Note: the PDK is modified. The flow below ran on ASAP7 with modified .lib files, in which the cells' delays, pin capacitances and power were randomly rescaled. The results are therefore not those of the original ASAP7. The other PDK files (.lef, .gds, wire RC) are unchanged.

File: src/rtl/rand_arb_pkg.sv
// Shared types and helpers for the random-source arbiter.
package rand_arb_pkg;

    localparam int RAND_W_DEF = 16;

    // Wide enough for LFSR_LAT-1 with LFSR_LAT up to 4.
    localparam int CNT_W = 3;

    typedef enum logic [1:0] {
        IDLE,
        ADVANCE,
        WAIT,
        DELIVER
    } arb_state_t;

    // Modulo-n increment with an explicit compare, so non-power-of-two n wraps correctly.
    function automatic int next_rr(input int ptr, input int n);
        if (ptr + 1 >= n) begin
            return 0;
        end
        return ptr + 1;
    endfunction

endpackage

File: src/rtl/rand_source_arbiter_rr_pick.sv
// Combinational round-robin picker: first set request at or after ptr, cyclic.
module rr_pick #(
    parameter int N_REQ = 4,
    parameter int IDX_W = 2
) (
    input  logic [N_REQ-1:0] req,
    input  logic [IDX_W-1:0] ptr,
    output logic [IDX_W-1:0] pick,
    output logic             any
);

    // Walk offsets 0..N_REQ-1 from ptr; the first hit wins.
    always_comb begin
        int c;
        c    = 0;
        pick = '0;
        any  = 1'b0;
        for (int i = 0; i < N_REQ; i++) begin
            c = int'(ptr) + i;
            if (c >= N_REQ) begin
                c = c - N_REQ;
            end
            if (!any && req[c]) begin
                any  = 1'b1;
                pick = IDX_W'(c);
            end
        end
    end

endmodule

File: src/rtl/rand_source_arbiter.sv
// Round-robin arbiter sharing one LFSR random source among N_REQ requesters.
//
// state   | meaning
// --------+-------------------------------------------------------------
// IDLE    | no transaction; pick a winner round-robin when any request
// ADVANCE | one-cycle o_lfsr_next pulse, load the wait counter
// WAIT    | LFSR_LAT cycles for the LFSR output to settle, then capture
// DELIVER | one-cycle o_ack to the winner, advance the pointer
module rand_source_arbiter
    import rand_arb_pkg::*;
#(
    parameter int N_REQ    = 4,
    parameter int RAND_W   = RAND_W_DEF,
    parameter int LFSR_LAT = 1
) (
    input  logic              i_clk,
    input  logic              i_rst_n,
    input  logic [N_REQ-1:0]  i_req,
    output logic [N_REQ-1:0]  o_ack,
    output logic [RAND_W-1:0] o_rand,
    output logic              o_busy,
    output logic              o_lfsr_next,
    input  logic [RAND_W-1:0] i_lfsr_rand
);

    localparam int IDX_W = (N_REQ > 1) ? $clog2(N_REQ) : 1;

    arb_state_t       state;
    logic [IDX_W-1:0] rr_ptr;
    logic [IDX_W-1:0] grant;
    logic [CNT_W-1:0] wait_cnt;
    logic             dropped;
    logic [IDX_W-1:0] pick;
    logic             any_req;

    rr_pick #(
        .N_REQ (N_REQ),
        .IDX_W (IDX_W)
    ) u_pick (
        .req  (i_req),
        .ptr  (rr_ptr),
        .pick (pick),
        .any  (any_req)
    );

    // Single-process FSM with registered outputs.
    always_ff @(posedge i_clk or negedge i_rst_n) begin
        if (!i_rst_n) begin
            state       <= IDLE;
            o_ack       <= '0;
            o_rand      <= '0;
            o_busy      <= 1'b0;
            o_lfsr_next <= 1'b0;
            rr_ptr      <= '0;
            grant       <= '0;
            wait_cnt    <= '0;
            dropped     <= 1'b0;
        end else begin
            case (state)
                IDLE: begin
                    o_ack <= '0;
                    if (any_req) begin
                        grant       <= pick;
                        dropped     <= 1'b0;
                        o_lfsr_next <= 1'b1;
                        o_busy      <= 1'b1;
                        state       <= ADVANCE;
                    end
                end
                ADVANCE: begin
                    o_lfsr_next <= 1'b0;
                    wait_cnt    <= CNT_W'(LFSR_LAT - 1);
                    if (!i_req[grant]) begin
                        dropped <= 1'b1;
                    end
                    state <= WAIT;
                end
                WAIT: begin
                    if (wait_cnt == '0) begin
                        // A request dropped at any point since the grant forfeits
                        // the word; the LFSR step already taken is not undone.
                        if (dropped || !i_req[grant]) begin
                            rr_ptr <= IDX_W'(next_rr(int'(grant), N_REQ));
                            o_busy <= 1'b0;
                            state  <= IDLE;
                        end else begin
                            o_rand       <= i_lfsr_rand;
                            o_ack        <= '0;
                            o_ack[grant] <= 1'b1;
                            state        <= DELIVER;
                        end
                    end else begin
                        wait_cnt <= wait_cnt - CNT_W'(1);
                        if (!i_req[grant]) begin
                            dropped <= 1'b1;
                        end
                    end
                end
                DELIVER: begin
                    o_ack  <= '0;
                    rr_ptr <= IDX_W'(next_rr(int'(grant), N_REQ));
                    o_busy <= 1'b0;
                    state  <= IDLE;
                end
                default: begin
                    state <= IDLE;
                end
            endcase
        end
    end

endmodule

File: config.mk
export PLATFORM = asap7
export DESIGN_NAME = rand_source_arbiter
export DESIGN_NICKNAME = d
export VERILOG_FILES = /design/src/rtl/rand_arb_pkg.sv /design/src/rtl/rand_source_arbiter_rr_pick.sv /design/src/rtl/rand_source_arbiter.sv
export SDC_FILE = /design/constraint.sdc
export NUM_CORES = 1
export LEC_CHECK = 0
export ABC_AREA = 1
export BUFFER_PORTS_ARGS = -buffer_cell BUFx2_ASAP7_75t_R
export CORE_ASPECT_RATIO = 1.2
export CORE_MARGIN = 3
export CORE_UTILIZATION = 60
export CORNER = WC
export DETAILED_ROUTE_END_ITERATION = 10
export PLACE_DENSITY = 0.86
export SYNTH_ARGS = -nofsm -noshare
export SYNTH_HDL_FRONTEND = slang
export SYNTH_SLANG_ARGS = --single-unit
export WC_NLDM_LIB_FILES = /design/modified/asap7sc7p5t_AO_RVT_SS_nldm_211120.lib /design/modified/asap7sc7p5t_INVBUF_RVT_SS_nldm_220122.lib /design/modified/asap7sc7p5t_OA_RVT_SS_nldm_211120.lib /design/modified/asap7sc7p5t_SIMPLE_RVT_SS_nldm_211120.lib /design/modified/asap7sc7p5t_SEQ_RVT_SS_nldm_220123.lib
File: constraint.sdc
# times in ps, capacitances in fF
create_clock -name i_clk -period 530 [get_ports i_clk]
set_clock_uncertainty 10 [all_clocks]
set_input_delay 79.5 -clock i_clk [delete_from_list [all_inputs] [get_ports i_clk]]
set_output_delay 79.5 -clock i_clk [all_outputs]
set_load 10 [all_outputs]
File: asap7_excerpts/config.mk
# From asap7/config.mk (excerpt)
# A value set with ?= is a default, which the design's own settings replace.
export DONT_USE_CELLS          = *x1p*_ASAP7* *xp*_ASAP7*
export DONT_USE_CELLS          += SDF* ICG*
export IO_PLACER_H             ?= M4
export IO_PLACER_V             ?= M5
export MIN_ROUTING_LAYER       ?= M2
export MIN_CLK_ROUTING_LAYER   ?= M4
export MAX_ROUTING_LAYER       ?= M7
File: asap7_excerpts/tech.lef
# From asap7/lef/asap7_tech_1x_201209.lef (excerpt)
LAYER M2
  TYPE ROUTING ;
  DIRECTION HORIZONTAL ;
  WIDTH 0.018 ;
  PITCH 0.045 0.036 ;
END M2
LAYER M3
  TYPE ROUTING ;
  DIRECTION VERTICAL ;
  PITCH 0.036 ;
  WIDTH 0.018 ;
END M3
LAYER M4
  TYPE ROUTING ;
  DIRECTION HORIZONTAL ;
  PITCH 0.048 ;
  WIDTH 0.024 ;
END M4
LAYER M5
  TYPE ROUTING ;
  DIRECTION VERTICAL ;
  PITCH 0.048 ;
  WIDTH 0.024 ;
END M5
LAYER M6
  TYPE ROUTING ;
  DIRECTION HORIZONTAL ;
  PITCH 0.064 ;
  WIDTH 0.032 ;
END M6
LAYER M7
  TYPE ROUTING ;
  DIRECTION VERTICAL ;
  PITCH 0.064 ;
  WIDTH 0.032 ;
  TYPE ROUTING ;
  DIRECTION VERTICAL ;
END M7
# From asap7/lef/asap7sc7p5t_28_R_1x_220121a.lef (excerpt)
SITE asap7sc7p5t
  CLASS CORE ;
  SIZE 0.054 BY 0.270 ;
END asap7sc7p5t
File: asap7_excerpts/setRC.tcl
# From asap7/setRC.tcl (excerpt)
# Resistance in kohm and capacitance in fF, per um of wire. Final timing uses extracted values instead.
set_layer_rc -layer M2 -resistance 4.62311E-02 -capacitance 1.84542E-01
set_layer_rc -layer M3 -resistance 3.63251E-02 -capacitance 1.53955E-01
set_layer_rc -layer M4 -resistance 2.03083E-02 -capacitance 1.89434E-01
set_layer_rc -layer M5 -resistance 1.93005E-02 -capacitance 1.71593E-01
set_layer_rc -layer M6 -resistance 1.18619E-02 -capacitance 1.76146E-01
set_layer_rc -layer M7 -resistance 1.25311E-02 -capacitance 1.47030E-01
set_wire_rc -signal -resistance 3.23151E-02 -capacitance 1.73323E-01
set_wire_rc -clock -resistance 5.13971E-02 -capacitance 1.44549E-01
File: asap7_excerpts/modified/cells.lib
/* modified .lib (not the original values) */
/* An excerpt, not the whole library; the values are the modified ones that the flow read. Cells:
   for some kinds of gate, the type with the most total area after synthesis of run 1. It also
   covers part of the worst setup path after synthesis of run 1. Some of that path's arcs have their
   delay table, with only the index points near the path's slews and loads. Where several tables fit
   an arc's edges, the slowest sets its delay; tables that set no delay on this path are left out.
   Further tables are examples, with their first few index points only. All files have the units and
   conditions of the first. Everything else is left out. */
/* /design/modified/asap7sc7p5t_AO_RVT_SS_nldm_211120.lib (modified) */
library (asap7sc7p5t_AO_RVT_SS_nldm_211120) {
  delay_model : table_lookup;
  capacitive_load_unit (1,ff);
  leakage_power_unit : "1pW";
  time_unit : "1ps";
  voltage_unit : "1V";
  input_threshold_pct_fall : 50;
  input_threshold_pct_rise : 50;
  nom_voltage : 0.63;
  output_threshold_pct_fall : 50;
  output_threshold_pct_rise : 50;
  slew_lower_threshold_pct_fall : 10;
  slew_lower_threshold_pct_rise : 10;
  slew_upper_threshold_pct_fall : 90;
  slew_upper_threshold_pct_rise : 90;
  lu_table_template (delay_template_7x7_x1) {
    variable_1 : input_net_transition;
    variable_2 : total_output_net_capacitance;
  }
  power_lut_template (power_template_7x7_x1) {
    variable_1 : input_transition_time;
    variable_2 : total_output_net_capacitance;
  }
  cell (AOI21x1_ASAP7_75t_R) {
    area : 0.11664;
    leakage_power () {
      value : 4033.56;
    }
    pin (Y) {
      direction : output;
      function : "(!A1 * !B) + (!A2 * !B)";
      timing () {
        related_pin : "A2";
        timing_sense : negative_unate;
        timing_type : combinational;
        cell_rise (delay_template_7x7_x1) {
          index_1 ("10, 20");
          index_2 ("5.76, 11.52");
          values ( \
            "26.5708, 46.6036", \
            "28.0231, 48.0586" \
          );
        }
      }
      timing () {
        related_pin : "B";
        timing_sense : negative_unate;
        timing_type : combinational;
        when : "(A1 * !A2)";
        cell_rise (delay_template_7x7_x1) {
          index_1 ("20, 40");
          index_2 ("0.36, 0.72, 1.44, 2.88");
          values ( \
            "9.38652, 10.7136, 13.3046, 18.4285", \
            "11.7757, 13.5272, 16.6964, 21.8824" \
          );
        }
      }
      internal_power () {
        related_pin : "B";
        when : "(!A1 * !A2)";
        rise_power (power_template_7x7_x1) {
          index_1 ("5, 10");
          index_2 ("0.36, 0.72, 1.44");
          values ( \
            "0.248808, 0.251855, 0.254819", \
            "0.244521, 0.246136, 0.25033" \
          );
        }
      }
    }
    pin (A1) {
      direction : input;
      capacitance : 1.46182;
    }
    pin (A2) {
      direction : input;
      capacitance : 1.2572;
    }
    pin (B) {
      direction : input;
      capacitance : 1.51422;
    }
  }
}
/* /design/modified/asap7sc7p5t_INVBUF_RVT_SS_nldm_220122.lib (modified) */
library (asap7sc7p5t_INVBUF_RVT_SS_nldm_211120) {
  lu_table_template (delay_template_7x7_x1) {
    variable_1 : input_net_transition;
    variable_2 : total_output_net_capacitance;
  }
  power_lut_template (power_template_7x7_x1) {
    variable_1 : input_transition_time;
    variable_2 : total_output_net_capacitance;
  }
  cell (BUFx12f_ASAP7_75t_R) {
    area : 0.26244;
    leakage_power () {
      value : 16633.6;
    }
    pin (Y) {
      direction : output;
      function : "A";
      timing () {
        related_pin : "A";
        timing_sense : positive_unate;
        timing_type : combinational;
        cell_rise (delay_template_7x7_x1) {
          index_1 ("5, 10, 20");
          index_2 ("5.76, 11.52, 23.04, 46.08");
          values ( \
            "16.1069, 19.1389, 24.4832, 34.541", \
            "17.5721, 20.6049, 25.946, 36.0079", \
            "20.373, 23.3861, 28.7455, 38.7674" \
          );
        }
      }
    }
    pin (A) {
      direction : input;
      capacitance : 2.34985;
    }
  }
  cell (INVx1_ASAP7_75t_R) {
    area : 0.04374;
    leakage_power () {
      value : 813.232;
    }
    pin (Y) {
      direction : output;
      function : "!A";
      internal_power () {
        related_pin : "A";
        rise_power (power_template_7x7_x1) {
          index_1 ("5, 10, 20");
          index_2 ("0.72, 1.44");
          values ( \
            "0.100672, 0.102226", \
            "0.0977945, 0.10001", \
            "0.094497, 0.0960285" \
          );
        }
      }
    }
    pin (A) {
      direction : input;
      capacitance : 0.758183;
    }
  }
  cell (INVx2_ASAP7_75t_R) {
    area : 0.05832;
    pin (Y) {
      direction : output;
      function : "!A";
      timing () {
        related_pin : "A";
        timing_sense : negative_unate;
        timing_type : combinational;
        cell_fall (delay_template_7x7_x1) {
          index_1 ("40, 80");
          index_2 ("1.44, 2.88");
          values ( \
            "14.3533, 19.1794", \
            "19.3759, 26.234" \
          );
        }
      }
    }
    pin (A) {
      direction : input;
      capacitance : 1.45326;
    }
  }
}
/* /design/modified/asap7sc7p5t_OA_RVT_SS_nldm_211120.lib (modified) */
library (asap7sc7p5t_OA_RVT_SS_nldm_211120) {
  lu_table_template (delay_template_7x7_x1) {
    variable_1 : input_net_transition;
    variable_2 : total_output_net_capacitance;
  }
  cell (OAI21x1_ASAP7_75t_R) {
    area : 0.11664;
    leakage_power () {
      value : 2520.16;
    }
    pin (Y) {
      direction : output;
      function : "(!A1 * !A2) + (!B)";
      timing () {
        related_pin : "A1";
        timing_sense : negative_unate;
        timing_type : combinational;
        cell_rise (delay_template_7x7_x1) {
          index_1 ("5, 10, 20");
          index_2 ("0.72, 1.44");
          values ( \
            "12.2408, 16.0285", \
            "13.3835, 17.1533", \
            "15.8342, 19.6134" \
          );
        }
      }
    }
    pin (A1) {
      direction : input;
      capacitance : 1.01796;
    }
    pin (A2) {
      direction : input;
      capacitance : 0.865623;
    }
    pin (B) {
      direction : input;
      capacitance : 1.15588;
    }
  }
}
/* /design/modified/asap7sc7p5t_SIMPLE_RVT_SS_nldm_211120.lib (modified) */
library (asap7sc7p5t_SIMPLE_RVT_SS_nldm_211120) {
  lu_table_template (delay_template_7x7_x1) {
    variable_1 : input_net_transition;
    variable_2 : total_output_net_capacitance;
  }
  cell (AND2x2_ASAP7_75t_R) {
    area : 0.08748;
    leakage_power () {
      value : 5488.06;
    }
    pin (Y) {
      direction : output;
      function : "(A * B)";
    }
    pin (A) {
      direction : input;
      capacitance : 0.57727;
    }
    pin (B) {
      direction : input;
      capacitance : 0.632601;
    }
  }
  cell (AND2x4_ASAP7_75t_R) {
    area : 0.1458;
    pin (Y) {
      direction : output;
      function : "(A * B)";
      timing () {
        related_pin : "B";
        timing_sense : positive_unate;
        timing_type : combinational;
        cell_rise (delay_template_7x7_x1) {
          index_1 ("40, 80");
          index_2 ("2.88, 5.76, 11.52");
          values ( \
            "29.9161, 34.3344, 42.2026", \
            "36.8676, 41.4158, 49.4242" \
          );
        }
      }
    }
    pin (A) {
      direction : input;
      capacitance : 1.22913;
    }
    pin (B) {
      direction : input;
      capacitance : 1.18019;
    }
  }
  cell (NAND2x1_ASAP7_75t_R) {
    area : 0.08748;
    leakage_power () {
      value : 1744.03;
    }
    pin (Y) {
      direction : output;
      function : "(!A) + (!B)";
      timing () {
        related_pin : "A";
        timing_sense : negative_unate;
        timing_type : combinational;
        cell_rise (delay_template_7x7_x1) {
          index_1 ("5, 10, 20");
          index_2 ("0.72, 1.44");
          values ( \
            "14.7943, 19.4853", \
            "16.4193, 21.1507", \
            "19.9158, 24.6184" \
          );
        }
      }
    }
    pin (A) {
      direction : input;
      capacitance : 0.943397;
    }
    pin (B) {
      direction : input;
      capacitance : 0.942933;
    }
  }
  cell (NOR2x1_ASAP7_75t_R) {
    area : 0.08748;
    leakage_power () {
      value : 3367.8;
    }
    pin (Y) {
      direction : output;
      function : "(!A * !B)";
      timing () {
        related_pin : "B";
        timing_sense : negative_unate;
        timing_type : combinational;
        cell_rise (delay_template_7x7_x1) {
          index_1 ("20, 40");
          index_2 ("1.44, 2.88, 5.76");
          values ( \
            "14.6605, 21.1286, 33.8054", \
            "18.5347, 25.5026, 38.168" \
          );
        }
      }
    }
    pin (A) {
      direction : input;
      capacitance : 1.40091;
    }
    pin (B) {
      direction : input;
      capacitance : 1.42392;
    }
  }
  cell (OR2x2_ASAP7_75t_R) {
    area : 0.08748;
    leakage_power () {
      value : 2943.53;
    }
    pin (Y) {
      direction : output;
      function : "(A) + (B)";
      timing () {
        related_pin : "A";
        timing_sense : positive_unate;
        timing_type : combinational;
        cell_rise (delay_template_7x7_x1) {
          index_1 ("5, 10, 20");
          index_2 ("1.44, 2.88");
          values ( \
            "19.3484, 23.2841", \
            "20.7451, 24.6771", \
            "23.3916, 27.3134" \
          );
        }
      }
    }
    pin (A) {
      direction : input;
      capacitance : 0.520337;
    }
    pin (B) {
      direction : input;
      capacitance : 0.535503;
    }
  }
  cell (TIEHIx1_ASAP7_75t_R) {
    area : 0.04374;
    leakage_power () {
      value : 1.5235;
    }
    pin (H) {
      direction : output;
      function : "1";
    }
  }
  cell (XNOR2x2_ASAP7_75t_R) {
    area : 0.16038;
    leakage_power () {
      value : 5739.93;
    }
    pin (Y) {
      direction : output;
      function : "(A * B) + (!A * !B)";
      timing () {
        related_pin : "A";
        timing_sense : positive_unate;
        timing_type : combinational;
        when : "B";
        cell_rise (delay_template_7x7_x1) {
          index_1 ("5, 10, 20");
          index_2 ("1.44, 2.88");
          values ( \
            "28.3588, 33.5924", \
            "29.5357, 34.7712", \
            "31.8553, 37.0812" \
          );
        }
      }
    }
    pin (A) {
      direction : input;
      capacitance : 1.06459;
    }
    pin (B) {
      direction : input;
      capacitance : 1.01337;
    }
  }
}
/* /design/modified/asap7sc7p5t_SEQ_RVT_SS_nldm_220123.lib (modified) */
library (asap7sc7p5t_SEQ_RVT_SS_nldm_220123) {
  lu_table_template (delay_template_7x7) {
    variable_1 : input_net_transition;
    variable_2 : total_output_net_capacitance;
  }
  power_lut_template (passive_power_template_7x1) {
    variable_1 : input_transition_time;
  }
  cell (DFFASRHQNx1_ASAP7_75t_R) {
    area : 0.37908;
    leakage_power () {
      value : 6407.02;
    }
    pin (QN) {
      direction : output;
      function : "IQN";
      timing () {
        related_pin : "CLK";
        timing_sense : non_unate;
        timing_type : rising_edge;
        cell_rise (delay_template_7x7) {
          index_1 ("5, 10");
          index_2 ("2.88, 5.76, 11.52");
          values ( \
            "50.4527, 62.0563, 82.2286", \
            "51.4161, 63.0193, 83.1932" \
          );
        }
      }
    }
    pin (CLK) {
      direction : input;
      capacitance : 0.629274;
      internal_power () {
        when : "(!D * !RESETN * !SETN * !QN)";
        rise_power (passive_power_template_7x1) {
          index_1 ("5, 10");
          values ( \
            "0.23774, 0.23598" \
          );
        }
      }
    }
    pin (D) {
      direction : input;
      capacitance : 0.765326;
    }
    pin (RESETN) {
      direction : input;
      capacitance : 1.02084;
    }
    pin (SETN) {
      direction : input;
      capacitance : 1.48829;
    }
    ff (IQN,IQNN) {
      clear : "!SETN";
      clocked_on : "CLK";
      next_state : "!D";
      preset : "!RESETN";
    }
  }
}
Results with the modified .lib:
Word level (Yosys, flattened, before mapping)

Cells that the tools add are included.

Register bits after elaboration: 32
Latch bits: 0
Bits in writable memories: 0
Memory bits (read-only): 0
Input port bits: 22
Output and inout port bits: 22
Memories: 0

Add/sub/neg operators: 9
Multiply operators: 0
Div/mod/pow operators: 0
Order comparisons: 11
Equality and inequality tests: 8
Shift operators: 0
Multiplexer cells: 56
Bitwise gates (word level): 1
Reductions and logical operators: 27

Operators with widths:

| operator                | number |
|---|---|
| $lt A32 B4 Y1 const B   | 4 |
| $mux W32                | 4 |
| $ge A32 B4 Y1 const B   | 3 |
| $sub A32 B4 Y32 const B | 3 |
| $mux W1                 | 25 |
| $mux W2                 | 11 |
| $reduce_and A3 Y1       | 4 |
| $bmux W1 S2             | 5 |
| $ne A2 B2 Y1 const B    | 5 |
| $mux W4                 | 2 |
| $pmux W2 S4             | 1 |
| $pmux W4 S2             | 1 |
| $reduce_and A2 Y1       | 4 |
| $reduce_bool A2 Y1      | 4 |
| $add A2 B1 Y3 const B   | 2 |
| $add A2 B2 Y3 const B   | 2 |
| $pmux W1 S3             | 2 |
| $pmux W3 S2             | 1 |
| $reduce_bool A3 Y1      | 2 |
| $eq A2 B2 Y1 const B    | 2 |
| $logic_and A1 B1 Y1     | 4 |
| $logic_not A1 Y1        | 4 |
| $pmux W2 S2             | 1 |
| $reduce_and A4 Y1       | 1 |
| other kinds (15)        | 15 |

Logic depth before layout (Yosys ltp)

Gate-level depths: netlist of run 1.

Word-level depth: 17
Depth in mapped cells: 10

Hierarchy

Synthesis of run 1 repeated with hierarchy kept, for this count alone.

Cells, all modules: 238
Area, all modules: 31.157 um^2

Modules (own cells, without submodules):

| module              | instances | cells each | area an instance (um^2) | sequential area each (um^2) |
|---|---|---|---|---|
| rand_source_arbiter | 1         | 193        | 26.346                  | 12.131 |
| rr_pick             | 1         | 45         | 4.811                   | 0.000 |

Worst setup path before layout of run 1

Ideal clock, no wire load.

Kind: register to register
Start: register grant[1]
End: register o_rand[10]
Setup time: 17.9 ps
Arrival time: 254.4 ps
Required time: 502.1 ps
Slack: 247.7 ps
Cell stages (with the launch flop): 10
Buffers on the path: 2
Clock period less this slack: 282.3 ps
Path through: DFFASRHQNx1 > INVx2 > NOR2x1 > AOI22x1 > AOI21x1 > AND2x4 > BUFx12f > BUFx12f > AOI21x1 > AOI21x1

Longest elaborated chain between the ends: 6

Ends and longest elaborated chain:

| element                       | RTL line                  | RTL |
|---|---|---|
| from (decl)                   | rand_source_arbiter.sv:30 | `logic [IDX_W-1:0] grant;` |
| from (signal assigned)        | rand_source_arbiter.sv:63 | `grant <= pick;` |
| $bmux W1 S2                   | rand_source_arbiter.sv:82 | `if (dropped \|\| !i_req[grant]) begin` |
| $mux W1 (implied by the code) | rand_source_arbiter.sv:82 |  |
| $logic_not A1 Y1              | n/a                       |  |
| $logic_or A1 B1 Y1            | rand_source_arbiter.sv:82 |  |
| $not A1 Y1 (no line)          | n/a                       |  |
| $reduce_and A3 Y1 (no line)   | n/a                       |  |
| to (signal assigned)          | rand_source_arbiter.sv:87 | `o_rand <= i_lfsr_rand;` |
| to (decl)                     | rand_source_arbiter.sv:20 | `output logic [RAND_W-1:0] o_rand,` |

Every way passes these cells. The select of a mux whose other input is x is not followed.
A chain may end at the register's enable or synchronous reset.

Final worst setup path of run 1

Start: register grant[0]
End: register o_ack[0]

Longest elaborated chain between the ends: 7
Elaborated cells between the ends (all ways): 14

Ends and longest elaborated chain:

| element                                                            | RTL line                  | RTL |
|---|---|---|
| $lt A2 B3 Y1 (implied by the code) or $ge A2 B1 Y1 (tied branches) | rand_source_arbiter.sv:89 | `o_ack[grant] <= 1'b1;` |
| $logic_and A1 B1 Y1 (implied by the code)                          | rand_source_arbiter.sv:89 |  |
| $mux W1 (implied by the code)                                      | rand_source_arbiter.sv:89 |  |
| $demux W1 S2                                                       | rand_source_arbiter.sv:89 |  |
| $mux W4                                                            | rand_source_arbiter.sv:82 |  |
| $mux W4                                                            | rand_source_arbiter.sv:79 | `if (wait_cnt == '0) begin` |
| $pmux W4 S2                                                        | rand_source_arbiter.sv:59 | `case (state)` |
| to (signal assigned)                                               | rand_source_arbiter.sv:61 | `o_ack <= '0;` |
| to (signal assigned)                                               | rand_source_arbiter.sv:88 | `o_ack <= '0;` |
| to (signal, indexed assignment)                                    | rand_source_arbiter.sv:89 |  |
| to (decl)                                                          | rand_source_arbiter.sv:19 | `output logic [N_REQ-1:0] o_ack,` |

Parallel ways exist; a longest one is shown, timed or not. The select of a mux whose other input is x is not followed.

Cells and area after synthesis of run 1, for the excerpt's cell types

Instances and area:

| library cell     | number | area of all instances (um^2) |
|---|---|---|
| DFFASRHQNx1      | 32     | 12.131 |
| AOI21x1          | 46     | 5.365 |
| INVx1            | 56     | 2.449 |
| NOR2x1           | 21     | 1.837 |
| NAND2x1          | 14     | 1.225 |
| OAI21x1          | 5      | 0.583 |
| AND2x2           | 6      | 0.525 |
| BUFx12f          | 2      | 0.525 |
| OR2x2            | 3      | 0.262 |
| XNOR2x2          | 1      | 0.160 |
| AND2x4           | 1      | 0.146 |
| INVx2            | 1      | 0.058 |
| TIEHIx1          | 1      | 0.044 |
| other types (13) | 36     | 4.228 |
| total            | 225    | 29.539 |

Slew, load and delay along the worst setup path after synthesis of run 1

Ideal clock, no wire load.

Kind: register to register
Launch clock arrival: 0.0 ps

Arcs:

| library cell | arc       | edges        | slew at the input (ps) | load (fF) | arc delay (ps) |
|---|---|---|---|---|---|
| DFFASRHQNx1  | CLK -> QN | rise -> rise | 0.0                    | 5.50      | 60.0 |
| INVx2        | A -> Y    | rise -> fall | 50.6                   | 2.82      | 20.8 |
| NOR2x1       | B -> Y    | fall -> rise | 21.7                   | 3.45      | 24.0 |
| AOI22x1      | B1 -> Y   | rise -> fall | 38.5                   | 1.89      | 14.6 |
| AOI21x1      | A2 -> Y   | fall -> rise | 18.3                   | 7.86      | 35.1 |
| AND2x4       | B -> Y    | rise -> rise | 66.0                   | 2.35      | 33.6 |
| BUFx12f      | A -> Y    | rise -> rise | 14.2                   | 11.92     | 22.0 |
| BUFx12f      | A -> Y    | rise -> rise | 16.6                   | 12.57     | 22.9 |
| AOI21x1      | A2 -> Y   | rise -> fall | 17.2                   | 1.51      | 9.7 |
| AOI21x1      | B -> Y    | fall -> rise | 25.5                   | 0.77      | 11.7 |

Arrival time: 254.4 ps
Required time: 502.1 ps
Slack: 247.7 ps

Results with the modified .lib:
==> flow_summary.yaml, run 1 <==
cts:
  clkSlewWorstSetupHoldPaths_ps: 48
  cts_setup_buffers: 0
  max-clock-path-buffers: 2
  numClockSinks: 32
  post_cts_resize_count: 0
  worst_skew_pair.late_latency_ps: 62
  ctsRootBufferMaster: "BUFx2_ASAP7_75t_R"
  holdBufCountCts: 0
  cts.htree.levels: 2
  cts_inserted_buffers: 5
  cts_tree: "built"
synth:
  synth_comb_area_leader: "compound AO/OA/AOI/OAI gates"
  synthCells: 225
  synth_cell_type_count: 26
  mapped_cell_area_um2: 29.5
  synth-compound-area-share: 0.296
  yosysMostFrequentCell: "INVx1_ASAP7_75t_R"
  synth-xor-area-share: 0.0109
  synth_largest_area_cell: "DFFASRHQNx1_ASAP7_75t_R"
  ys.warnings.count: 1
  syn-mean-instance-area_um2: 0.131
  async_flop_share: 1.00
  post_synth_most_frequent_cells: "56 x INVx1_ASAP7_75t_R, 46 x AOI21x1_ASAP7_75t_R, 32 x DFFASRHQNx1_ASAP7_75t_R"
  yosysSeqAreaShare: 0.411
  synth_top_area_share: 0.411
  ffs_latches_synth: 32
  post_synth_main_area_contributors: "DFFASRHQNx1_ASAP7_75t_R 41%, AOI21x1_ASAP7_75t_R 18%, INVx1_ASAP7_75t_R 8.3%"
  synth_simple_gate_area_share: 0.153
  synth_flop_cell: "DFFASRHQNx1_ASAP7_75t_R"
  post_synth_fa_ha_maj_area_fraction: 0
timing:
  maxSlewHeadroom: 0.293
  finalSetupTns_ps: 0
  max_freq_mhz: 2700
  final.period_utilization: 0.700
  grt_setup_unrepaired: "false"
  post-route-min-period_ps: 371
  drv_slew: 0
  report.final.hold_viol_count: 0
  fin_hold_ws_ps: 28.1
  max_slew.worst_pin.slew_ps: 226
  setup_viol: 0
layout:
  antenna_cells: 0
  final_design_area_no_fill_um2: 35.7
  flow.area_growth_from_synthesis_pct: 20.7
  layout-drive-gt1-share: 0.229
  num-nets-final: 322
floorplan:
  floorplan.initialDensity: 0.636
  die-width_um: 12.4
  placeableCoreArea_um2: 46.5
  floorplan.io_pins: 44
  std_cell_rows: 27
  die_area_um2: 170
  floorplan.die.height_um: 13.7
critical_path:
  worstSetupStartpointType: "flip-flop"
  worst_ep_arrival_time_ps: 405
  critPathRequiredTime_ps: 564
  worstSetupStartpoint: "grant[0]$_DFFE_PN0P_"
  timing_worst_setup_path_type: "flip-flop to flip-flop"
  worst_flop_to_flop_path_startpoint: "grant[0]$_DFFE_PN0P_"
  worst_setup_path_end_kind: "flip-flop"
  critical_path.max_fanout: 13
routing:
  drt_pre_antenna_iters: 4
  via_per_inst: 5.65
  drc: 0
  routed-via-count: 2004
  first_iter_violations: 84
  post_route_antenna_net_violation_count: 0
  wl_um: 579
  route.detailed.wl_per_inst_um: 1.63
power_and_ir_drop:
  leakage_nw: 544
  sw_frac: 0.535
  pwr-share-clk: 0.112
  power_frac_comb: 0.629
  power.internal_mw: 0.216
  power.switching_mw: 0.250
  power.density_cell_area_nw_per_um2: 13100
  max-vdd-ir-drop_uv: 2570
  power_frac_seq: 0.259
placement:
  gpl.final_weighted_congestion: 0.531
  detailed_place.area_um2: 34.7
  hpwl_um: 490
  buffer_ports.inserted: 43
worst_hold_path:
  holdCritStartpoint: "i_lfsr_rand[8]"
  min-delay-path-class: "primary input to flip-flop"
job:
  max_cap_viol_count: 0
global_routing:
  grt_first_pass_wirelength_um: 959
  grt-ovfl-total: 0
  grtUsagem3: 0.0810
  largest_net_degree_at_the_start_of_global_routing: 33
  globalRouteTotalUtil: 0.0432
  grt_use_m4: 0.0185
  grt_util_m2: 0.0891
  grt.busiest_layer: "M2"
  grt_pass1_vias: 1940
status:
  outcome: "finished clean"
## critical path: stages (launching register included)
cell and delay, ps:
DFFASRHQNx1_ASAP7_75t_R 81, INVx6_ASAP7_75t_R 21, NAND2x1_ASAP7_75t_R 15, AO21x1_ASAP7_75t_R 23, AOI21x1_ASAP7_75t_R 38, AND3x1_ASAP7_75t_R 93
BUFx6f_ASAP7_75t_R 50, AO21x1_ASAP7_75t_R 19
## state kept, by name (all words and copies together), names as in the netlist
signal	count
o_rand	16
o_ack	4
wait_cnt	3
grant	2
rr_ptr	2
state	2
dropped	1
o_busy	1
o_lfsr_next	1
## metal layers
metal	wire (µm)	share of wire
M2	206	0.36
M3	271	0.47
M4	58	0.10
M5	43	0.074
M6	0	0
M7	0	0
## path summary, 6_finish.rpt
check / slack [ps] / depth (start not counted) / end
max in group asynchronous: 398 / 1 / rr_ptr[1]$_DFFE_PN0P_
worst min-delay path: 28 / 3 / o_rand[8]$_DFFE_PN0P_
min in group asynchronous: 65 / 1 / wait_cnt[1]$_DFFE_PN0P_
worst min register to register: 36 / 1 / o_busy$_DFFE_PN0P_
worst max register to register: 159 / 7 / o_ack[0]$_DFFE_PN0P_
worst max-delay path: 159 / 7 / o_ack[0]$_DFFE_PN0P_
## cells in the final DEF, fill, tap and decap left out, drive strengths merged, types with 3 or more instances in the layout
cell type and count:
TIEHI 32, AND3 5, OR2 3, NOR2 21, OAI21 5, NAND2 14, AOI21 46, AO21 12
BUF 52, AOI211 5, INV 59, DFFASRHQN 32, AND2 7
## power by group through the flow
| stage | Combinational [mW] | Clock, mW | Sequential (mW) |
|---|---|---|---|
| after floorplan | 0.271 | 0 | 0.115 |
| after CTS | 0.296 | 0.0530 | 0.121 |
| after global routing | 0.308 | 0.0546 | 0.123 |
| final | 0.294 | 0.0524 | 0.121 |
| after global placement | 0.293 | 0 | 0.123 |
| after detailed placement | 0.296 | 0 | 0.123 |
## logic make-up after synthesis
group | after synthesis
flip-flops | 32
AO/OA/AOI/OAI | 73
other | 1
XOR/XNOR | 2
buffers and inverters | 66
AND/OR/NAND/NOR | 51
## area by class of cell
class                           instances  area, µm²
Multi-Input combinational cell        126       13.6
Sequential cell                        32       12.1
Fill cell                             263       10.8
Timing Repair Buffer                   45       3.35
Inverter                               58       2.62
Tap cell                               54       1.57
Tie cell                               32       1.40
Clock buffer                            7      0.919
Clock inverter                          1     0.0729
## through the flow
stage / std cells / util / setup WS [ps] / total power, mW
detailed placement: 347 / 0.746 / 152 / 0.419
global placement: 347 / 0.746 / 156 / 0.416
CTS: 355 / 0.768 / 160 / 0.471
finish: 355 / 0.768 / 159 / 0.467
floorplan: 256 / - / 248 / 0.386
global route: 355 / 0.768 / 146 / 0.485
Power figures use the tool's default switching activity.
==> inputs of run 2 (changes only) <==
--- a/config.mk
+++ b/config.mk
@@ -5,14 +5,14 @@
 export SDC_FILE = /design/constraint.sdc
 export NUM_CORES = 1
 export LEC_CHECK = 0
-export ABC_AREA = 1
+export ABC_AREA = 0
 export BUFFER_PORTS_ARGS = -buffer_cell BUFx2_ASAP7_75t_R
 export CORE_ASPECT_RATIO = 1.2
 export CORE_MARGIN = 3
-export CORE_UTILIZATION = 60
+export CORE_UTILIZATION = 54
 export CORNER = WC
 export DETAILED_ROUTE_END_ITERATION = 10
-export PLACE_DENSITY = 0.86
+export PLACE_DENSITY = 0.81
 export SYNTH_ARGS = -nofsm -noshare
 export SYNTH_HDL_FRONTEND = slang
 export SYNTH_SLANG_ARGS = --single-unit
==> constraint.sdc (replaced) <==
# times in ps, capacitances in fF
create_clock -name i_clk -period 370 [get_ports i_clk]
set_clock_uncertainty 10 [all_clocks]
set_input_delay 55.5 -clock i_clk [delete_from_list [all_inputs] [get_ports i_clk]]
set_output_delay 55.5 -clock i_clk [all_outputs]
set_load 10 [all_outputs]
Results with the modified .lib:
==> flow_summary.yaml, run 2 <==
cts:
  numClockSinks: 32
  cts_setup_buffers: 0
  worst_skew_pair.late_latency_ps: 60
  holdBufCountCts: 0
  cts.htree.levels: 2
  ctsRootBufferMaster: "BUFx2_ASAP7_75t_R"
  max-clock-path-buffers: 2
  cts_tree: "built"
  post_cts_resize_count: 0
  clkSlewWorstSetupHoldPaths_ps: 43
  cts_inserted_buffers: 5
critical_path:
  timing_worst_setup_path_type: "flip-flop to flip-flop"
  worst_setup_path_end_kind: "flip-flop"
  cp_cell_sequence: "NAND2x1 > OA211x2 > OR5x2 > NOR2x1 > BUFx2 > OA21x2"
  critPathSlowestCell: "DFFASRHQNx1_ASAP7_75t_R"
  r2r_slack_ps: 34
  worst_flop_to_flop_path_startpoint: "grant[0]$_DFFE_PN0P_"
  critPathTopFamily: "simple AND/OR/NAND/NOR gates"
  cp.depth: 6
  critical_path.max_fanout: 12
  worst_ep_arrival_time_ps: 368
  worst_setup_path_endpoint: "o_rand[1]$_DFFE_PN0P_"
  worstSetupStartpointType: "flip-flop"
  r2r.worst_path.cells: 6
  worstSetupStartpoint: "grant[0]$_DFFE_PN0P_"
  critPathMaxStageDelay_ps: 75
  critPathRequiredTime_ps: 403
  critPathBufInv: 1
  rr_endpoint: "o_rand[1]$_DFFE_PN0P_"
synth:
  mapped_cell_area_um2: 24.0
  yosysMostFrequentCell: "INVx1_ASAP7_75t_R"
  async_flop_share: 1.00
  synth_cell_type_count: 29
  yosysSeqAreaShare: 0.505
  synth_largest_area_cell: "DFFASRHQNx1_ASAP7_75t_R"
  post_synth_most_frequent_cells: "38 x INVx1_ASAP7_75t_R, 32 x DFFASRHQNx1_ASAP7_75t_R, 18 x OA21x2_ASAP7_75t_R, 18 x OR3x1_ASAP7_75t_R, 9 x AO21x1_ASAP7_75t_R"
  synthCells: 172
  synth_top_area_share: 0.505
  ffs_latches_synth: 32
  synth_flop_cell: "DFFASRHQNx1_ASAP7_75t_R"
  syn-mean-instance-area_um2: 0.140
  post_synth_main_area_contributors: "DFFASRHQNx1_ASAP7_75t_R 50%, OA21x2_ASAP7_75t_R 7.6%, INVx1_ASAP7_75t_R 6.9%"
  ys.warnings.count: 1
power_and_ir_drop:
  max-vdd-ir-drop_uv: 3270
  pwr-share-clk: 0.113
  power.internal_mw: 0.300
  power.switching_mw: 0.252
  sw_frac: 0.457
  leakage_nw: 438
  power.density_cell_area_nw_per_um2: 18200
  power_frac_seq: 0.309
  power_frac_comb: 0.577
  total_power_after_layout_mw: 0.552
floorplan:
  die-width_um: 12.1
  floorplan.initialDensity: 0.566
  std_cell_rows: 26
  die_area_um2: 161
  placeableCoreArea_um2: 42.5
  floorplan.io_pins: 44
  floorplan.die.height_um: 13.3
placement:
  dp_worst_setup_slack_ps: 31.3
  hpwl_um: 413
  buffer_ports.inserted: 43
  gpl.final_weighted_congestion: 0.519
  detailed_place.area_um2: 29.6
global_routing:
  grt_first_pass_wirelength_um: 813
  largest_net_degree_at_the_start_of_global_routing: 33
  grt-ovfl-total: 0
  grt_pass1_vias: 1631
  globalRouteTotalUtil: 0.0388
timing:
  maxSlewHeadroom: 0.301
  setup_viol: 0
  report.final.hold_viol_count: 0
  finalSetupTns_ps: 0
  drv_slew: 0
  grt_setup_unrepaired: "false"
  final.period_utilization: 0.907
  post-route-min-period_ps: 336
  postLayoutSetupSlackWorst_ps: 34.3
  max_freq_mhz: 2980
  max_slew.worst_pin.slew_ps: 224
routing:
  via_per_inst: 6.02
  wl_um: 532
  drc: 0
  drt_pre_antenna_iters: 2
  m4WireLength_um: 65
  wl_m3_um: 227
  routed-via-count: 1817
  first_iter_violations: 69
  post_route_antenna_net_violation_count: 0
  routedLengthm2_um: 202
  route.detailed.wl_per_inst_um: 1.76
layout:
  top_regs: "o_rand: 16 flops, o_ack: 4 flops, wait_cnt: 3 flops"
  mostFrequentLayoutCells: "53 x BUFx2_ASAP7_75t_R, 38 x INVx1_ASAP7_75t_R, 32 x DFFASRHQNx1_ASAP7_75t_R, 32 x TIEHIx1_ASAP7_75t_R"
  largest_register_ffs: 16
  postLayoutCoreUtil: 0.715
  layout-drive-gt1-share: 0.352
  antenna_cells: 0
  leading_cell_type_in_the_layout_fill_and_taps_excluded: "BUFx2_ASAP7_75t_R"
  num-nets-final: 272
  flow.area_growth_from_synthesis_pct: 26.3
  largest_register: "o_rand"
  final_design_area_no_fill_um2: 30.4
job:
  max_cap_viol_count: 0
status:
  outcome: "finished clean"
worst_hold_path:
  min-delay-path-class: "primary input to flip-flop"
==> run 2: metrics by stage <==
stage / instances / hold WS (ps)
finish: 302 / 34.6
detailed placement: 295 / 45.6
floorplan: 203 / 30.8
CTS: 302 / 33.7
global route: 302 / 31.1
global placement: 295 / 45.6
==> run 2: power by group through the flow <==
stage	Sequential, mW	Clock [mW]	Combinational (mW)
finish	0.171	0.0626	0.319
global route	0.173	0.0658	0.330
CTS	0.171	0.0633	0.321
detailed placement	0.173	0	0.320
global placement	0.173	0	0.319
floorplan	0.165	0	0.283
==> run 2: tightest hold or removal path, stage by stage <==
cell	delay, ps
BUFx2_ASAP7_75t_R	18
OR3x1_ASAP7_75t_R	28
OA21x2_ASAP7_75t_R	19
==> run 2: cell families after synthesis <==
family / after synthesis / share of synthesized area
simple gates: 45 / 0.173
flops: 32 / 0.505
compound gates: 46 / 0.207
xor+xnor: 1 / 0.00667
buf+inv: 47 / 0.107
other cells: 1 / 0.00182
==> run 2: routing by layer <==
layer	share of wire	up-vias	track usage
M6	0	0	0
M7	0	-	0
M5	0.066	2	0.0194
M2	0.38	975	0.0843
M1	-	699	-
M3	0.43	115	0.0652
M4	0.12	26	0.0227
==> run 2: how the worst min path moves through the flow <==
stage                               startpoint                endpoint  slack [ps]  cells past startpoint
after detailed placement  o_ack[0]$_DFFE_PN0P_    o_ack[0]$_DFFE_PN0P_          46                      2
after CTS                      i_lfsr_rand[10]  o_rand[10]$_DFFE_PN0P_          34                      3
after global routing            i_lfsr_rand[7]   o_rand[7]$_DFFE_PN0P_          31                      3
final                          i_lfsr_rand[12]  o_rand[12]$_DFFE_PN0P_          35                      3
after global placement    o_ack[0]$_DFFE_PN0P_    o_ack[0]$_DFFE_PN0P_          46                      2
after floorplan                        i_rst_n     dropped$_DFFE_PN0P_          31                      0
==> run 2: layout make-up <==
type / instances / area [µm²]
clock buffers: 7 / 0.773
repair buffers: 49 / 3.59
tie cells: 32 / 1.40
inverters: 38 / 1.66
well taps: 52 / 1.52
fillers: 239 / 12.1
flip-flops and latches: 32 / 12.1
multi-input cells: 92 / 9.29
==> inputs of run 3 (changes only) <==
--- a/config.mk
+++ b/config.mk
@@ -6,9 +6,9 @@
 export NUM_CORES = 1
 export LEC_CHECK = 0
 export ABC_AREA = 0
-export BUFFER_PORTS_ARGS = -buffer_cell BUFx2_ASAP7_75t_R
+export BUFFER_PORTS_ARGS = -buffer_cell BUFx4_ASAP7_75t_R
 export CORE_ASPECT_RATIO = 1.2
-export CORE_MARGIN = 3
+export CORE_MARGIN = 1.5
 export CORE_UTILIZATION = 54
 export CORNER = WC
 export DETAILED_ROUTE_END_ITERATION = 10
==> constraint.sdc (replaced) <==
# times in ps, capacitances in fF
create_clock -name i_clk -period 350 [get_ports i_clk]
set_clock_uncertainty 10 [all_clocks]
set_input_delay 52.5 -clock i_clk [delete_from_list [all_inputs] [get_ports i_clk]]
set_output_delay 52.5 -clock i_clk [all_outputs]
set_load 10 [all_outputs]
Results with the modified .lib:
==> flow_summary.yaml, run 3 (same netlist as run 2, synthesis figures left out) <==
layout:
  postLayoutCoreUtil: 0.751
  leading_cell_type_in_the_layout_fill_and_taps_excluded: "BUFx4_ASAP7_75t_R"
  final_design_area_no_fill_um2: 31.9
  flow.area_growth_from_synthesis_pct: 32.6
  largest_register_ffs: 16
  register_area_um2: 12.1
  antenna_cells: 0
  layout-drive-gt1-share: 0.360
  num-nets-final: 275
  fillers: 230
  multi_input_area_um2: 9.29
  finish.cell_count_without_fillers: 305
  top_regs: "o_rand: 16 flops, o_ack: 4 flops, wait_cnt: 3 flops"
  largest_register: "o_rand"
  mostFrequentLayoutCells: "43 x BUFx4_ASAP7_75t_R, 38 x INVx1_ASAP7_75t_R, 32 x DFFASRHQNx1_ASAP7_75t_R, 32 x TIEHIx1_ASAP7_75t_R"
cts:
  max-clock-path-buffers: 2
  cts_tree: "built"
  worst_skew_pair.late_latency_ps: 60
  cts_setup_buffers: 0
  cts_inserted_buffers: 5
  holdBufCountCts: 0
  numClockSinks: 32
  clkSlewWorstSetupHoldPaths_ps: 42
  ctsRootBufferMaster: "BUFx2_ASAP7_75t_R"
  post_cts_resize_count: 0
  cts.htree.levels: 2
placement:
  dp_worst_setup_slack_ps: 8.80
  buffer_ports.inserted: 43
  hpwl_um: 373
  placed_cells_incl_taps: 298
  gpl.final_weighted_congestion: 0.532
  detailed_place.area_um2: 31.1
routing:
  route.detailed.wl_per_inst_um: 1.55
  via_per_inst: 6.04
  wl_um: 473
  routed-via-count: 1843
  first_iter_violations: 54
  post_route_antenna_net_violation_count: 0
  drt_pre_antenna_iters: 3
  drc: 0
floorplan:
  die_area_um2: 93.7
  placeableCoreArea_um2: 42.5
  die-width_um: 9.09
  floorplan.die.height_um: 10.3
  floorplan.io_pins: 44
  floorplan.initialDensity: 0.566
  std_cell_rows: 26
job:
  max_cap_viol_count: 0
critical_path:
  worstSetupStartpoint: "grant[1]$_DFFE_PN0P_"
  r2r_slack_ps: 16
  worst_ep_arrival_time_ps: 367
  worst_flop_to_flop_path_startpoint: "grant[1]$_DFFE_PN0P_"
  timing_worst_setup_path_type: "flip-flop to flip-flop"
  critical_path.max_fanout: 11
  cp_cell_sequence: "INVx1 > OA211x2 > OR5x2 > NOR2x1 > BUFx2 > OA21x2"
  worst_setup_path_end_kind: "flip-flop"
  critPathSlowestCell: "OR5x2_ASAP7_75t_R"
  critPathMaxStageDelay_ps: 81
  worstSetupStartpointType: "flip-flop"
  critPathRequiredTime_ps: 382
global_routing:
  largest_net_degree_at_the_start_of_global_routing: 33
  globalRouteTotalUtil: 0.0642
  grt-ovfl-total: 0
  grt_pass1_vias: 1718
  grt_first_pass_wirelength_um: 775
timing:
  setup_viol: 0
  fin_hold_ws_ps: 14.2
  final.period_utilization: 0.955
  post-route-min-period_ps: 334
  finalSetupTns_ps: 0
  max_freq_mhz: 2990
  maxSlewHeadroom: 0.611
  postLayoutSetupSlackWorst_ps: 15.9
  report.final.hold_viol_count: 0
  drv_slew: 0
  grt_setup_unrepaired: "false"
  max_slew.worst_pin.slew_ps: 124
power_and_ir_drop:
  max-vdd-ir-drop_uv: 3550
  leakage_nw: 494
  total_power_after_layout_mw: 0.607
  power.density_cell_area_nw_per_um2: 19000
status:
  outcome: "finished clean"
worst_hold_path:
  min-delay-path-class: "primary input to asynchronous set/reset pin"
[run 3: cell count changes in the layout (fill, tap and decap cells not counted), sizes merged]
cell,before,now
BUF,56,59
[run 3: critical path: cells and delay by family, from the launching register on]
kind / cells / cell delay [ps]
and+or+nand+nor: 2 / 99
AOI/OAI and AO/OA: 2 / 84
DFF: 1 / 62
buffers and inverters: 2 / 58
[run 3: layout make-up]
class                           instances  area share
Sequential cell                        32       0.380
Tap cell                               52      0.0476
Clock buffer                            7      0.0242
Tie cell                               32      0.0439
Multi-Input combinational cell         92       0.291
Timing Repair Buffer                   52       0.160
Inverter                               38      0.0521
[run 3: worst paths after layout]
check,to,cells after the start
max,o_rand[0]$_DFFE_PN0P_,6
max reg2reg,o_rand[0]$_DFFE_PN0P_,6
min,o_rand[1]$_DFFE_PN0P_,1
min reg2reg,o_ack[3]$_DFFE_PN0P_,2
max in group asynchronous,grant[1]$_DFFE_PN0P_,1
min in group i_clk,o_rand[11]$_DFFE_PN0P_,3
[run 3: report_power, final]
group	switching (mW)	total, mW	internal [mW]
Combinational	0.206	0.362	0.156
Clock	0.0341	0.0661	0.0320
Sequential	0.0268	0.179	0.152
Total	0.267	0.607	0.340
[run 3: routing by layer]
metal  track usage  wire length [µm]
M4          0.0231                46
M2           0.136               164
M3           0.125               237
M6               0                 0
M5          0.0303                25
M7               0                 0
